**config.mk**
```make
export PLATFORM = asap7
export DESIGN_NAME = reg_file_nbits
export DESIGN_NICKNAME = d
export VERILOG_FILES = /design/src/rtl/reg_file_nbits.sv
export SDC_FILE = /design/constraint.sdc
export NUM_CORES = 2
export LEC_CHECK = 0
export ABC_AREA = 1
export BUFFER_PORTS_ARGS = -buffer_cell BUFx2_ASAP7_75t_R
export CAP_MARGIN = 25
export CORE_MARGIN = 1.2
export CORE_UTILIZATION = 28
export CORNER = BC
export DETAILED_ROUTE_END_ITERATION = 10
export MAX_ROUTING_LAYER = M5
export SETUP_SLACK_MARGIN = 20.0
export SLEW_MARGIN = 25
export SYNTH_ARGS = -nofsm -noshare
export SYNTH_HDL_FRONTEND = slang
export SYNTH_SLANG_ARGS = --single-unit
```
**constraint.sdc**
```tcl
# times in ps, capacitances in fF
create_clock -name clk_i -period 305 [get_ports clk_i]
set_input_delay 30.5 -clock clk_i [delete_from_list [all_inputs] [get_ports clk_i]]
set_output_delay 30.5 -clock clk_i [all_outputs]
set_load 0.5 [all_outputs]
```
**src/rtl/reg_file_nbits.sv**
```systemverilog
// -----------------------------------------------------------------------------
// reg_file_nbits
//   General-purpose register file feeding the N-bit ALU of the single-cycle
//   datapath. 2^ADDR_W registers of N bits, register 0 reads as zero.
//
// Ports
//   clk_i       rising-edge clock for all state updates
//   rst_n_i     asynchronous active-low reset; clears array and write counter
//   rs_addr_i   read port A address  -> rs_data_o (ALU a_i)
//   rt_addr_i   read port B address  -> rt_data_o (ALU b_i)
//   rd_addr_i   write address
//   wr_en_i     write enable, sampled on rising clk_i
//   wr_data_i   write data
//   dbg_addr_i  debug read address   -> dbg_data_o (array contents, no bypass)
//   wr_count_o  committed non-zero writes since reset, saturating at 16'hFFFF
// -----------------------------------------------------------------------------
module reg_file_nbits #(
    parameter int N      = 32,
    parameter int ADDR_W = 5
) (
    input  logic              clk_i,
    input  logic              rst_n_i,
    input  logic [ADDR_W-1:0] rs_addr_i,
    input  logic [ADDR_W-1:0] rt_addr_i,
    input  logic [ADDR_W-1:0] rd_addr_i,
    input  logic              wr_en_i,
    input  logic [N-1:0]      wr_data_i,
    input  logic [ADDR_W-1:0] dbg_addr_i,
    output logic [N-1:0]      rs_data_o,
    output logic [N-1:0]      rt_data_o,
    output logic [N-1:0]      dbg_data_o,
    output logic [15:0]       wr_count_o
);

    localparam int DEPTH = 1 << ADDR_W;

    logic [N-1:0] regs_q [DEPTH];
    logic [N-1:0] regs_d [DEPTH];
    logic [15:0]  wr_count_q;
    logic [15:0]  wr_count_d;
    logic         wr_commit;

    // A write only counts when it targets a real register; writes to r0 vanish.
    assign wr_commit = wr_en_i && (rd_addr_i != '0);

    always_comb begin
        regs_d     = regs_q;
        wr_count_d = wr_count_q;
        if (wr_commit) begin
            regs_d[rd_addr_i] = wr_data_i;
            if (wr_count_q != 16'hFFFF) begin
                wr_count_d = wr_count_q + 16'd1;
            end
        end
    end

    always_ff @(posedge clk_i or negedge rst_n_i) begin
        if (!rst_n_i) begin
            for (int i = 0; i < DEPTH; i++) begin
                regs_q[i] <= '0;
            end
            wr_count_q <= '0;
        end else begin
            regs_q     <= regs_d;
            wr_count_q <= wr_count_d;
        end
    end

    // Read ports: r0 is zero, then same-cycle bypass from the write port, then
    // the array. Everything is forced to zero while reset is held so the
    // bypass cannot leak write data through during reset.
    always_comb begin
        rs_data_o = '0;
        if (rst_n_i && (rs_addr_i != '0)) begin
            if (wr_commit && (rd_addr_i == rs_addr_i)) begin
                rs_data_o = wr_data_i;
            end else begin
                rs_data_o = regs_q[rs_addr_i];
            end
        end
    end

    always_comb begin
        rt_data_o = '0;
        if (rst_n_i && (rt_addr_i != '0)) begin
            if (wr_commit && (rd_addr_i == rt_addr_i)) begin
                rt_data_o = wr_data_i;
            end else begin
                rt_data_o = regs_q[rt_addr_i];
            end
        end
    end

    // Debug port shows only what has actually been committed.
    always_comb begin
        dbg_data_o = '0;
        if (rst_n_i && (dbg_addr_i != '0)) begin
            dbg_data_o = regs_q[dbg_addr_i];
        end
    end

    assign wr_count_o = wr_count_q;

endmodule
```
**asap7_excerpts/config.mk**
```make
# From asap7/config.mk (excerpt)
# The design's config.mk overrides what is set with ?=.
export DONT_USE_CELLS          = *x1p*_ASAP7* *xp*_ASAP7*
export DONT_USE_CELLS          += SDF* ICG*
export IO_PLACER_H             ?= M4
export IO_PLACER_V             ?= M5
export MIN_ROUTING_LAYER       ?= M2
export MIN_CLK_ROUTING_LAYER   ?= M4
export MAX_ROUTING_LAYER       ?= M7
```
**asap7_excerpts/tech.lef**
```lef
# From asap7/lef/asap7_tech_1x_201209.lef (excerpt)
LAYER M1
  TYPE ROUTING ;
  DIRECTION VERTICAL ;
  PITCH 0.036 ;
  WIDTH 0.018 ;
END M1
LAYER M2
  TYPE ROUTING ;
  DIRECTION HORIZONTAL ;
  WIDTH 0.018 ;
  PITCH 0.045 0.036 ;
END M2
LAYER M3
  TYPE ROUTING ;
  DIRECTION VERTICAL ;
  PITCH 0.036 ;
  WIDTH 0.018 ;
END M3
LAYER M4
  TYPE ROUTING ;
  DIRECTION HORIZONTAL ;
  PITCH 0.048 ;
  WIDTH 0.024 ;
END M4
LAYER M5
  TYPE ROUTING ;
  DIRECTION VERTICAL ;
  PITCH 0.048 ;
  WIDTH 0.024 ;
END M5
LAYER M6
  TYPE ROUTING ;
  DIRECTION HORIZONTAL ;
  PITCH 0.064 ;
  WIDTH 0.032 ;
END M6
LAYER M7
  TYPE ROUTING ;
  DIRECTION VERTICAL ;
  PITCH 0.064 ;
  WIDTH 0.032 ;
  TYPE ROUTING ;
  DIRECTION VERTICAL ;
END M7
# From asap7/lef/asap7sc7p5t_28_R_1x_220121a.lef (excerpt)
SITE asap7sc7p5t
  CLASS CORE ;
  SIZE 0.054 BY 0.270 ;
END asap7sc7p5t
```
**asap7_excerpts/setRC.tcl**
```tcl
# From asap7/setRC.tcl (excerpt)
# kohm/um and fF/um, for estimates until the routed wires are extracted.
set_layer_rc -layer M2 -resistance 4.62311E-02 -capacitance 1.84542E-01
set_layer_rc -layer M3 -resistance 3.63251E-02 -capacitance 1.53955E-01
set_layer_rc -layer M4 -resistance 2.03083E-02 -capacitance 1.89434E-01
set_layer_rc -layer M5 -resistance 1.93005E-02 -capacitance 1.71593E-01
set_layer_rc -layer M6 -resistance 1.18619E-02 -capacitance 1.76146E-01
set_layer_rc -layer M7 -resistance 1.25311E-02 -capacitance 1.47030E-01
set_wire_rc -signal -resistance 3.23151E-02 -capacitance 1.73323E-01
set_wire_rc -clock -resistance 5.13971E-02 -capacitance 1.44549E-01
```
**asap7_excerpts/cells.lib**
```liberty
/* Excerpt of the cell library that the flow read, with its values unchanged. Cells: for some kinds
   of gate, the type with the most total area after synthesis. Some cells of the worst setup path
   after layout are included. Some of that path's arcs have their delay table, in full. Units and
   nominal conditions, the same in each file, are given once. Other cells, attributes and tables are
   omitted. */
/* asap7/lib/NLDM/asap7sc7p5t_AO_RVT_FF_nldm_211120.lib.gz */
library (asap7sc7p5t_AO_RVT_FF_nldm_211120) {
  delay_model : table_lookup;
  capacitive_load_unit (1,ff);
  leakage_power_unit : "1pW";
  time_unit : "1ps";
  voltage_unit : "1V";
  input_threshold_pct_fall : 50;
  input_threshold_pct_rise : 50;
  nom_temperature : 0;
  nom_voltage : 0.77;
  output_threshold_pct_fall : 50;
  output_threshold_pct_rise : 50;
  slew_lower_threshold_pct_fall : 10;
  slew_lower_threshold_pct_rise : 10;
  slew_upper_threshold_pct_fall : 90;
  slew_upper_threshold_pct_rise : 90;
  operating_conditions (PVT_0P77V_0C) {
    process : 1;
    temperature : 0;
    voltage : 0.77;
  }
  lu_table_template (delay_template_7x7_x1) {
    variable_1 : input_net_transition;
    variable_2 : total_output_net_capacitance;
  }
  cell (AOI21x1_ASAP7_75t_R) {
    area : 0.11664;
    leakage_power () {
      value : 80.7926;
    }
    pin (Y) {
      direction : output;
      function : "(!A1 * !B) + (!A2 * !B)";
      timing () {
        related_pin : "A2";
        timing_sense : negative_unate;
        timing_type : combinational;
        cell_rise (delay_template_7x7_x1) {
          index_1 ("5, 10, 20, 40, 80, 160, 320");
          index_2 ("0.36, 0.72, 1.44, 2.88, 5.76, 11.52, 23.04");
          values ( \
            "6.61904, 7.57595, 9.43794, 13.1391, 20.4504, 35.0378, 64.2007", \
            "7.76555, 8.77546, 10.6628, 14.3608, 21.6687, 36.3202, 65.4578", \
            "9.39493, 10.5845, 12.7651, 16.7629, 24.143, 38.7732, 67.8957", \
            "11.7534, 13.1869, 15.8286, 20.4805, 28.7235, 43.594, 72.5818", \
            "15.2158, 17.0023, 20.3459, 26.1667, 36.0269, 52.7429, 82.5106", \
            "20.6427, 22.9044, 27.1395, 34.3163, 46.5634, 66.3428, 100.886", \
            "29.273, 32.1719, 37.6842, 47.0505, 62.379, 87.3435, 128.041" \
          );
        }
      }
    }
    pin (A1) {
      direction : input;
      capacitance : 1.23979;
      rise_capacitance : 1.22328;
      fall_capacitance : 1.23979;
    }
    pin (A2) {
      direction : input;
      capacitance : 1.08977;
      rise_capacitance : 1.08884;
      fall_capacitance : 1.08977;
    }
    pin (B) {
      direction : input;
      capacitance : 1.24162;
      rise_capacitance : 1.24162;
      fall_capacitance : 1.23913;
    }
  }
}
/* asap7/lib/NLDM/asap7sc7p5t_INVBUF_RVT_FF_nldm_220122.lib.gz */
library (asap7sc7p5t_INVBUF_RVT_FF_nldm_211120) {
  lu_table_template (delay_template_7x7_x1) {
    variable_1 : input_net_transition;
    variable_2 : total_output_net_capacitance;
  }
  cell (BUFx4_ASAP7_75t_R) {
    area : 0.10206;
    pin (Y) {
      direction : output;
      function : "A";
      timing () {
        related_pin : "A";
        timing_sense : positive_unate;
        timing_type : combinational;
        cell_rise (delay_template_7x7_x1) {
          index_1 ("5, 10, 20, 40, 80, 160, 320");
          index_2 ("2.88, 5.76, 11.52, 23.04, 46.08, 92.16, 184.32");
          values ( \
            "17.9418, 20.6091, 25.1072, 33.219, 48.7811, 79.6383, 141.174", \
            "19.4929, 22.2241, 26.7628, 34.855, 50.4022, 81.2992, 142.764", \
            "22.6094, 25.2545, 29.7397, 37.8495, 53.421, 84.278, 145.832", \
            "27.7883, 30.476, 35.002, 43.107, 58.6292, 89.4103, 150.934", \
            "34.7753, 37.6131, 42.2646, 50.5174, 65.9695, 96.7845, 158.318", \
            "43.6238, 46.7362, 51.6279, 59.911, 75.4447, 106.239, 167.872", \
            "54.4614, 57.9455, 63.2893, 71.9323, 87.4687, 118.128, 179.494" \
          );
        }
      }
    }
    pin (A) {
      direction : input;
      capacitance : 0.581966;
      rise_capacitance : 0.581966;
      fall_capacitance : 0.581489;
    }
  }
}
/* asap7/lib/NLDM/asap7sc7p5t_OA_RVT_FF_nldm_211120.lib.gz */
library (asap7sc7p5t_OA_RVT_FF_nldm_211120) {
  lu_table_template (delay_template_7x7_x1) {
    variable_1 : input_net_transition;
    variable_2 : total_output_net_capacitance;
  }
  cell (OAI21x1_ASAP7_75t_R) {
    area : 0.11664;
    leakage_power () {
      value : 91.5746;
    }
    pin (Y) {
      direction : output;
      function : "(!A1 * !A2) + (!B)";
      timing () {
        related_pin : "A1";
        timing_sense : negative_unate;
        timing_type : combinational;
        cell_fall (delay_template_7x7_x1) {
          index_1 ("5, 10, 20, 40, 80, 160, 320");
          index_2 ("0.72, 1.44, 2.88, 5.76, 11.52, 23.04, 46.08");
          values ( \
            "5.76011, 7.29546, 10.2493, 16.0363, 27.5401, 50.4655, 96.3125", \
            "6.50992, 8.20331, 11.2231, 17.0461, 28.5725, 51.5101, 97.3531", \
            "7.56468, 9.48916, 12.9308, 18.9553, 30.5535, 53.5439, 99.3023", \
            "8.97011, 11.4134, 15.4485, 22.4005, 34.5899, 57.5673, 103.347", \
            "10.5055, 13.7112, 18.9404, 27.3377, 41.3182, 65.6091, 111.536", \
            "11.6569, 15.9235, 22.8045, 33.9155, 51.1717, 79.2584, 127.177", \
            "11.543, 17.2271, 26.591, 41.3114, 63.7565, 98.2684, 155.139" \
          );
        }
      }
    }
    pin (A1) {
      direction : input;
      capacitance : 1.23921;
      rise_capacitance : 1.23921;
      fall_capacitance : 1.22492;
    }
    pin (A2) {
      direction : input;
      capacitance : 1.07892;
      rise_capacitance : 1.07761;
      fall_capacitance : 1.07892;
    }
    pin (B) {
      direction : input;
      capacitance : 1.37889;
      rise_capacitance : 1.37827;
      fall_capacitance : 1.37889;
    }
  }
}
/* asap7/lib/NLDM/asap7sc7p5t_SIMPLE_RVT_FF_nldm_211120.lib.gz */
library (asap7sc7p5t_SIMPLE_RVT_FF_nldm_250407) {
  cell (NOR2x1_ASAP7_75t_R) {
    area : 0.08748;
    cell_leakage_power : 45.8729;
    leakage_power () {
      value : 45.8729;
    }
    pin (Y) {
      direction : output;
      function : "(!A * !B)";
    }
    pin (A) {
      direction : input;
      capacitance : 1.08944;
      rise_capacitance : 1.05275;
      fall_capacitance : 1.08944;
    }
    pin (B) {
      direction : input;
      capacitance : 1.10419;
      rise_capacitance : 1.10419;
      fall_capacitance : 1.10223;
    }
  }
}
/* asap7/lib/NLDM/asap7sc7p5t_SEQ_RVT_FF_nldm_220123.lib */
library (asap7sc7p5t_SEQ_RVT_FF_nldm_220123) {
  cell (DFFASRHQNx1_ASAP7_75t_R) {
    area : 0.37908;
    leakage_power () {
      value : 190.671;
    }
    pin (QN) {
      direction : output;
      function : "IQN";
    }
    pin (CLK) {
      direction : input;
      capacitance : 0.503152;
      rise_capacitance : 0.503152;
      fall_capacitance : 0.502958;
    }
    pin (D) {
      direction : input;
      capacitance : 0.623429;
      rise_capacitance : 0.623429;
      fall_capacitance : 0.620511;
    }
    pin (RESETN) {
      direction : input;
      capacitance : 0.802909;
      rise_capacitance : 0.802909;
      fall_capacitance : 0.800303;
    }
    pin (SETN) {
      direction : input;
      capacitance : 1.16446;
      rise_capacitance : 1.16211;
      fall_capacitance : 1.16446;
    }
    ff (IQN,IQNN) {
      clear : "!SETN";
      clocked_on : "CLK";
      next_state : "!D";
      preset : "!RESETN";
    }
  }
}
```
* Word-level counts from Yosys, hierarchy flattened
Cells that the tools add are included.
** Operators by class
- $add $sub $neg :: 1
- Bitwise logic cells :: 4
- Reduce and logical (&&, ||, !) cells :: 12
- Eq/ne operators :: 3
- Multiplexer cells :: 17
- $lt $le $gt $ge :: 5
** Operator list (count)
- $bwmux W1024 :: 1
- $bmux W32 S5 :: 3
- $mux W32 :: 12
- $demux W32 S5 :: 1
- $ge A6 B6 Y1 const B :: 4
- $not A5 Y6 :: 4
- $reduce_bool A5 Y1 :: 4
- $add A16 B1 Y16 const B :: 1
- $ne A16 B16 Y1 const B :: 1
- $eq A5 B5 Y1 :: 2
- $logic_and A1 B1 Y1 :: 7
- $lt A6 B1 Y1 const B :: 1
- $reduce_and A2 Y1 :: 1
** Word-level totals
- Output and inout bits :: 112
- Flip-flop bits (word level) :: 1040

* Logic depth before layout (Yosys ltp)
- Depth in word-level cells :: 6
- Depth in mapped cells :: 12

* Least setup slack after synthesis
Ideal clock, no wire load.
- Kind :: flip-flop to flip-flop
- From :: register wr_count_q[1] (netlist: wr_count_o[1])
- To :: register wr_count_q[6] (netlist: wr_count_o[6])
- Data arrival time :: 195.2 ps
- Path slack :: 94.6 ps
- Cell stages (with the launch flop) :: 9
- Setup time :: 15.2 ps
- Required time :: 289.8 ps
- Cell sequence :: DFFASRHQNx1 > NOR2x1 > NAND2x1 > NOR2x1 > AND3x1 > AOI21x1 > BUFx6f > NAND2x1 > XOR2x1
** Between the ends
- Word-level cells in the longest chain between the ends :: 2
- Elaborated cells between the ends (all ways) :: 3
- Classes of those cells :: add/sub: 1; eq/ne: 1; reduce/logical: 1
** RTL lines
- from (decl) :: RTL line 39 : logic [15:0] wr_count_q;
- from (signal assigned) :: RTL line 65 : wr_count_q <= wr_count_d;
- branches (longest 2 deep; another with $add A16 B1 Y16)
Parallel ways; which one is timed is not known.
A chain may end at the register's enable or synchronous reset.

* Final worst setup path
- From :: input port dbg_addr_i[1]
- To :: output port dbg_data_o[20]
** Between the ends
- Word-level cells in the longest chain between the ends :: 5
- Elaborated cells between the ends (all ways) :: 7
- Classes of those cells :: mux: 4; bitwise: 1; reduce/logical: 2
** RTL lines
- from (decl) :: RTL line 28 : input logic [ADDR_W-1:0] dbg_addr_i,
- $not A5 Y6 (not written as such) :: RTL line 98 : dbg_data_o = regs_q[dbg_addr_i];
- $bmux W32 S5 :: RTL line 98
- $mux W32 (not written as such) (2 in series) :: RTL line 98
- $mux W32 * :: RTL line 97 : if (rst_n_i && (dbg_addr_i != '0)) begin
- to (decl) :: RTL line 31 : output logic [N-1:0] dbg_data_o,
Every way passes the cells marked *; elsewhere a longest branch is shown, timed or not. The select of a mux whose other input is x is not followed.

* Use of the excerpt's cells after synthesis
** Instances and area
- DFFASRHQNx1 :: count 1008, total area 382.113 um2
- AOI21x1 :: count 1232, total area 143.700 um2
- NOR2x1 :: count 1487, total area 130.083 um2
- OAI21x1 :: count 1079, total area 125.855 um2
- BUFx4 :: count 27, total area 2.756 um2
- other types (33) :: count 4848, total area 429.687 um2
- total :: count 9681, total area 1214.193 um2

* Worst setup path after layout, arc by arc
Extracted parasitics: loads include the wires, and delays are computed at the effective capacitance, not at the whole load.
** Launch
- Kind :: input port to output port
- Input arrival :: 30.5 ps
** Arcs
- BUFx4 :: timing arc A to Y, edges rise to rise, wire delay to the input 0.1 ps, input slew 0.2 ps, fanout 6, load 12.06 fF, arc delay 20.6 ps, arrival at the output 51.2 ps
- INVx4 :: timing arc A to Y, edges rise to fall, wire delay to the input 7.0 ps, input slew 33.3 ps, fanout 7, load 14.31 fF, arc delay 17.7 ps, arrival at the output 75.9 ps
- BUFx24 :: timing arc A to Y, edges fall to fall, wire delay to the input 3.0 ps, input slew 28.8 ps, fanout 48, load 51.78 fF, arc delay 25.4 ps, arrival at the output 104.3 ps
- AO21x1 :: timing arc B to Y, edges fall to fall, wire delay to the input 46.5 ps, input slew 147.7 ps, fanout 1, load 1.30 fF, arc delay 34.7 ps, arrival at the output 185.5 ps
- AOI21x1 :: timing arc B to Y, edges fall to rise, wire delay to the input 0.1 ps, input slew 12.5 ps, fanout 1, load 1.29 fF, arc delay 11.3 ps, arrival at the output 196.9 ps
- OAI21x1 :: timing arc A1 to Y, edges rise to fall, wire delay to the input 0.1 ps, input slew 18.5 ps, fanout 1, load 1.13 fF, arc delay 8.5 ps, arrival at the output 205.5 ps
- AOI21x1 :: timing arc A2 to Y, edges fall to rise, wire delay to the input 0.1 ps, input slew 16.6 ps, fanout 1, load 1.70 fF, arc delay 12.7 ps, arrival at the output 218.2 ps
- OAI21x1 :: timing arc A2 to Y, edges rise to fall, wire delay to the input 0.3 ps, input slew 29.2 ps, fanout 1, load 3.54 fF, arc delay 15.7 ps, arrival at the output 234.2 ps
- AOI21x1 :: timing arc A2 to Y, edges fall to rise, wire delay to the input 1.2 ps, input slew 40.4 ps, fanout 1, load 6.26 fF, arc delay 28.7 ps, arrival at the output 264.1 ps
- BUFx3 :: timing arc A to Y, edges rise to rise, wire delay to the input 4.1 ps, input slew 51.7 ps, fanout 1, load 0.70 fF, arc delay 19.8 ps, arrival at the output 288.0 ps
** End of the path
- Data arrival time :: 288.1 ps
- Required time :: 274.5 ps
- Path slack :: -13.6 ps

==> results.json <==
{
  "status": "complete, but fails checks",
  "violations": "setup timing",
  "multi_input_area_sq_um": 737.8,
  "gr-usage-m4_pct": 3.249,
  "cts-root-buf": "BUFx16f",
  "grt_max_degree": 109,
  "worst_slack_ps": -13.58,
  "syn_area_sq_um": 1214,
  "path_clk_slew_ps": 17,
  "avgSynthCellArea_sq_um": 0.1254,
  "die_h_microns": 68.25,
  "critPathMostFrequentCell": "AOI21x1",
  "post-route-util_pct": 32.61,
  "power.density_nw_per_um2": 13840,
  "crit_slowest_cell": "AO21x1",
  "maxSlewViolCount": 0,
  "grt_use_total_pct": 15.30,
  "grt_use_m2_pct": 28.58,
  "finClkSkew_ps": 10.69,
  "cts_max_level": 2,
  "core_sq_um": 4315,
  "cts_tree": "built",
  "preCtsSetupSlack_ps": 14.02,
  "ys_warn_count": 1,
  "syn_to_final_growth_pct": 15.90,
  "drt_iter0_markers": 2276,
  "ant_nets": 0,
  "worstSetupPathType": "input pin to output port",
  "cp.arrival_ps": 288,
  "route.detailed.drc": 0,
  "yosysSeqAreaShare_pct": 31.47,
  "vdd_drop_max_v": 0.007717,
  "pin_count": 167,
  "worst_pin_slew_ps": 237.9,
  "setup_violations": 15,
  "first_pass_iters": 7,
  "hp-class": "input pin to register",
  "clockBufferDepth": 3,
  "grt_pass1_vias": 84910,
  "seq_area_sq_um": 382.1,
  "cp_max_fo": 48,
  "fmax_mhz": 3139,
  "io_buffers": 166,
  "grt_busiest_layer": "M2",
  "final.setup.tns_ps": -94.32,
  "drive_above_1_share_pct": 24.20,
  "ys_types": 38,
  "place_hpwl_mm": 31.89,
  "crit_buf_inv": 4,
  "fin_crit_sh_pct": 104.5,
  "synth-seq-cells": 1008,
  "required_ps": 275,
  "synth_cells": 9681,
  "path_cells": "BUFx4, INVx4, BUFx24, AO21x1, AOI21x1, OAI21x1, AOI21x1, OAI21x1, AOI21x1, BUFx3",
  "die_w_microns": 68.25,
  "numCtsBuffers": 57,
  "grt_overflow": 0,
  "grt_first_pass_wirelength_mm": 64.23,
  "cp-end-kind": "output port",
  "rsz0062_at_grt": "true",
  "gp_congestion": 0.6982,
  "critPathLaunchType": "input pin",
  "fill_cells": 20620,
  "drv_cap": 0,
  "hold_ws_ps": 19.85,
  "synth_ff_type": "DFFASRHQNx1",
  "viasPerCell": 8.792,
  "clock_latency_ps": 92,
  "start_util_pct": 28.14,
  "fin_nets": 11530,
  "vias": 107700,
  "wl_per_cell_microns": 3.890,
  "diodes": 0,
  "cp_slowest_stage_delay_ps": 35,
  "clock_sinks": 1008,
  "async_flop_share_pct": 100.0,
  "dieArea_sq_um": 4658,
  "drt_wl_total_mm": 47.67,
  "relSlewSlack_pct": 25.65,
  "fin_crit_ps": 318.6,
  "cpLargestDelayFamily": "compound AO/OA/AOI/OAI gates",
  "rows": 243,
  "leakage_nw": 742.7,
  "m3_usage_pct": 23.93,
  "hold_viol": 0
}
-- final timing paths --
path                            depth (start not counted)        endpoint  slack (ps)            from
worst max-delay path                                   10  dbg_data_o[20]         -14   dbg_addr_i[1]
worst min-delay path                                    6     regs_q[564]          20   wr_data_i[20]
worst max register to register                          8  wr_count_o[14]          62   wr_count_o[1]
worst min register to register                          1  wr_count_o[15]          38  wr_count_o[15]
max in group asynchronous                               8     regs_q[746]         106         rst_n_i
min in group asynchronous                               5     regs_q[211]          24         rst_n_i
-- cells in the mapped netlist, drive strengths merged (2+ instances only) --
library cell	instances	area [sq um]
AND3	126	11.02
AOI221	8	1.633
XNOR2	6	0.9623
DFFASRHQN	1008	382.1
OA21	809	82.57
AOI22	20	2.916
OAI21	1079	125.9
NAND3	62	10.07
NAND2	1172	104.3
AO221	2	0.2916
BUF	928	73.66
NOR2	1488	130.2
NOR3	17	2.726
AO22	19	2.493
AO21	940	82.23
AOI21	1232	143.7
AOI211	119	20.82
AND2	94	8.223
INV	512	22.56
OAI22	20	2.916
XOR2	15	2.435
-- registers in the layout, indices dropped and copies added, names as in the netlist --
name	flops
wr_count_o	16
regs_q	992
-- where the power goes --
group | internal [mW] | switching, mW
registers | 5.61 | 1.19
clock network | 2.97 | 2.09
logic | 3.57 | 4.06
-- cell type report --
| type | count | area share (%) |
|---|---|---|
| multi-input cells | 7232 | 52.43 |
| repair inverters | 1 | 0.008288 |
| repair buffers | 1658 | 11.76 |
| flip-flops and latches | 1008 | 27.15 |
| clock inverters | 21 | 0.2404 |
| tie cells | 1008 | 3.133 |
| clock buffers | 83 | 2.090 |
| inverters | 512 | 1.675 |
| well taps | 731 | 1.515 |
-- per-stage QoR --
stage / power (mW) / area [sq um] / instances
after global routing: 19.91 / 1407 / 12250
final: 19.48 / 1407 / 12250
after global placement: 13.25 / 1296 / 11320
after detailed placement: 13.28 / 1296 / 11320
after CTS: 19.03 / 1383 / 12050
after floorplan: 12.08 / 1258 / 10690
-- placed cells by master (no fill, tap or decap), types with 125 or more instances in the layout --
cell	synthesis	routed
NAND2x1	1141	1136
BUFx3	184	1142
AND3x1	126	125
DFFASRHQNx1	1008	1008
AOI21x1	1232	1232
OAI21x1	1079	1079
AO21x1	940	939
BUFx2	671	201
TIEHIx1	1	1008
INVx1	504	472
BUFx6f	18	268
NOR2x1	1487	1467
OA21x2	809	809
-- logic make-up (layout without fill, tap and decap cells) --
logic type / count (synthesis) / count (layout) / synth area share (%)
AO/OA/AOI/OAI: 4248 / 4248 / 38.33
XOR/XNOR: 21 / 21 / 0.2798
buffers and inverters: 1440 / 2275 / 7.924
flip-flops: 1008 / 1008 / 31.47
other: 1 / 1008 / 0.003602
AND/OR/NAND/NOR: 2963 / 2963 / 21.99
-- worst register-to-register path, stage delays in order (launching register included) --
cell and delay, ps:
DFFASRHQNx1 51, NOR2x1 16, NAND2x1 16, NOR2x1 18, AND3x1 30, AOI21x1 39
INVx2 34, NAND2x1 12, NAND2x1 11
-- repair_timing --
action	CTS	global route
endpoints found under the hold margin	860	0
resized for setup	118	89
pin swaps	355	213
hold buffers	140	0
setup buffers	483	196
endpoints found under the setup margin	96	96
gates cloned	0	7
-- routing by layer --
metal  share of wire [%]  wire, microns
M2                    34          16340
M3                    48          22950
M4                    16           7452
M5                   1.9            923
M6                     0              0
M7                     0              0
No activity file was read; power rests on OpenSTA's default activity.
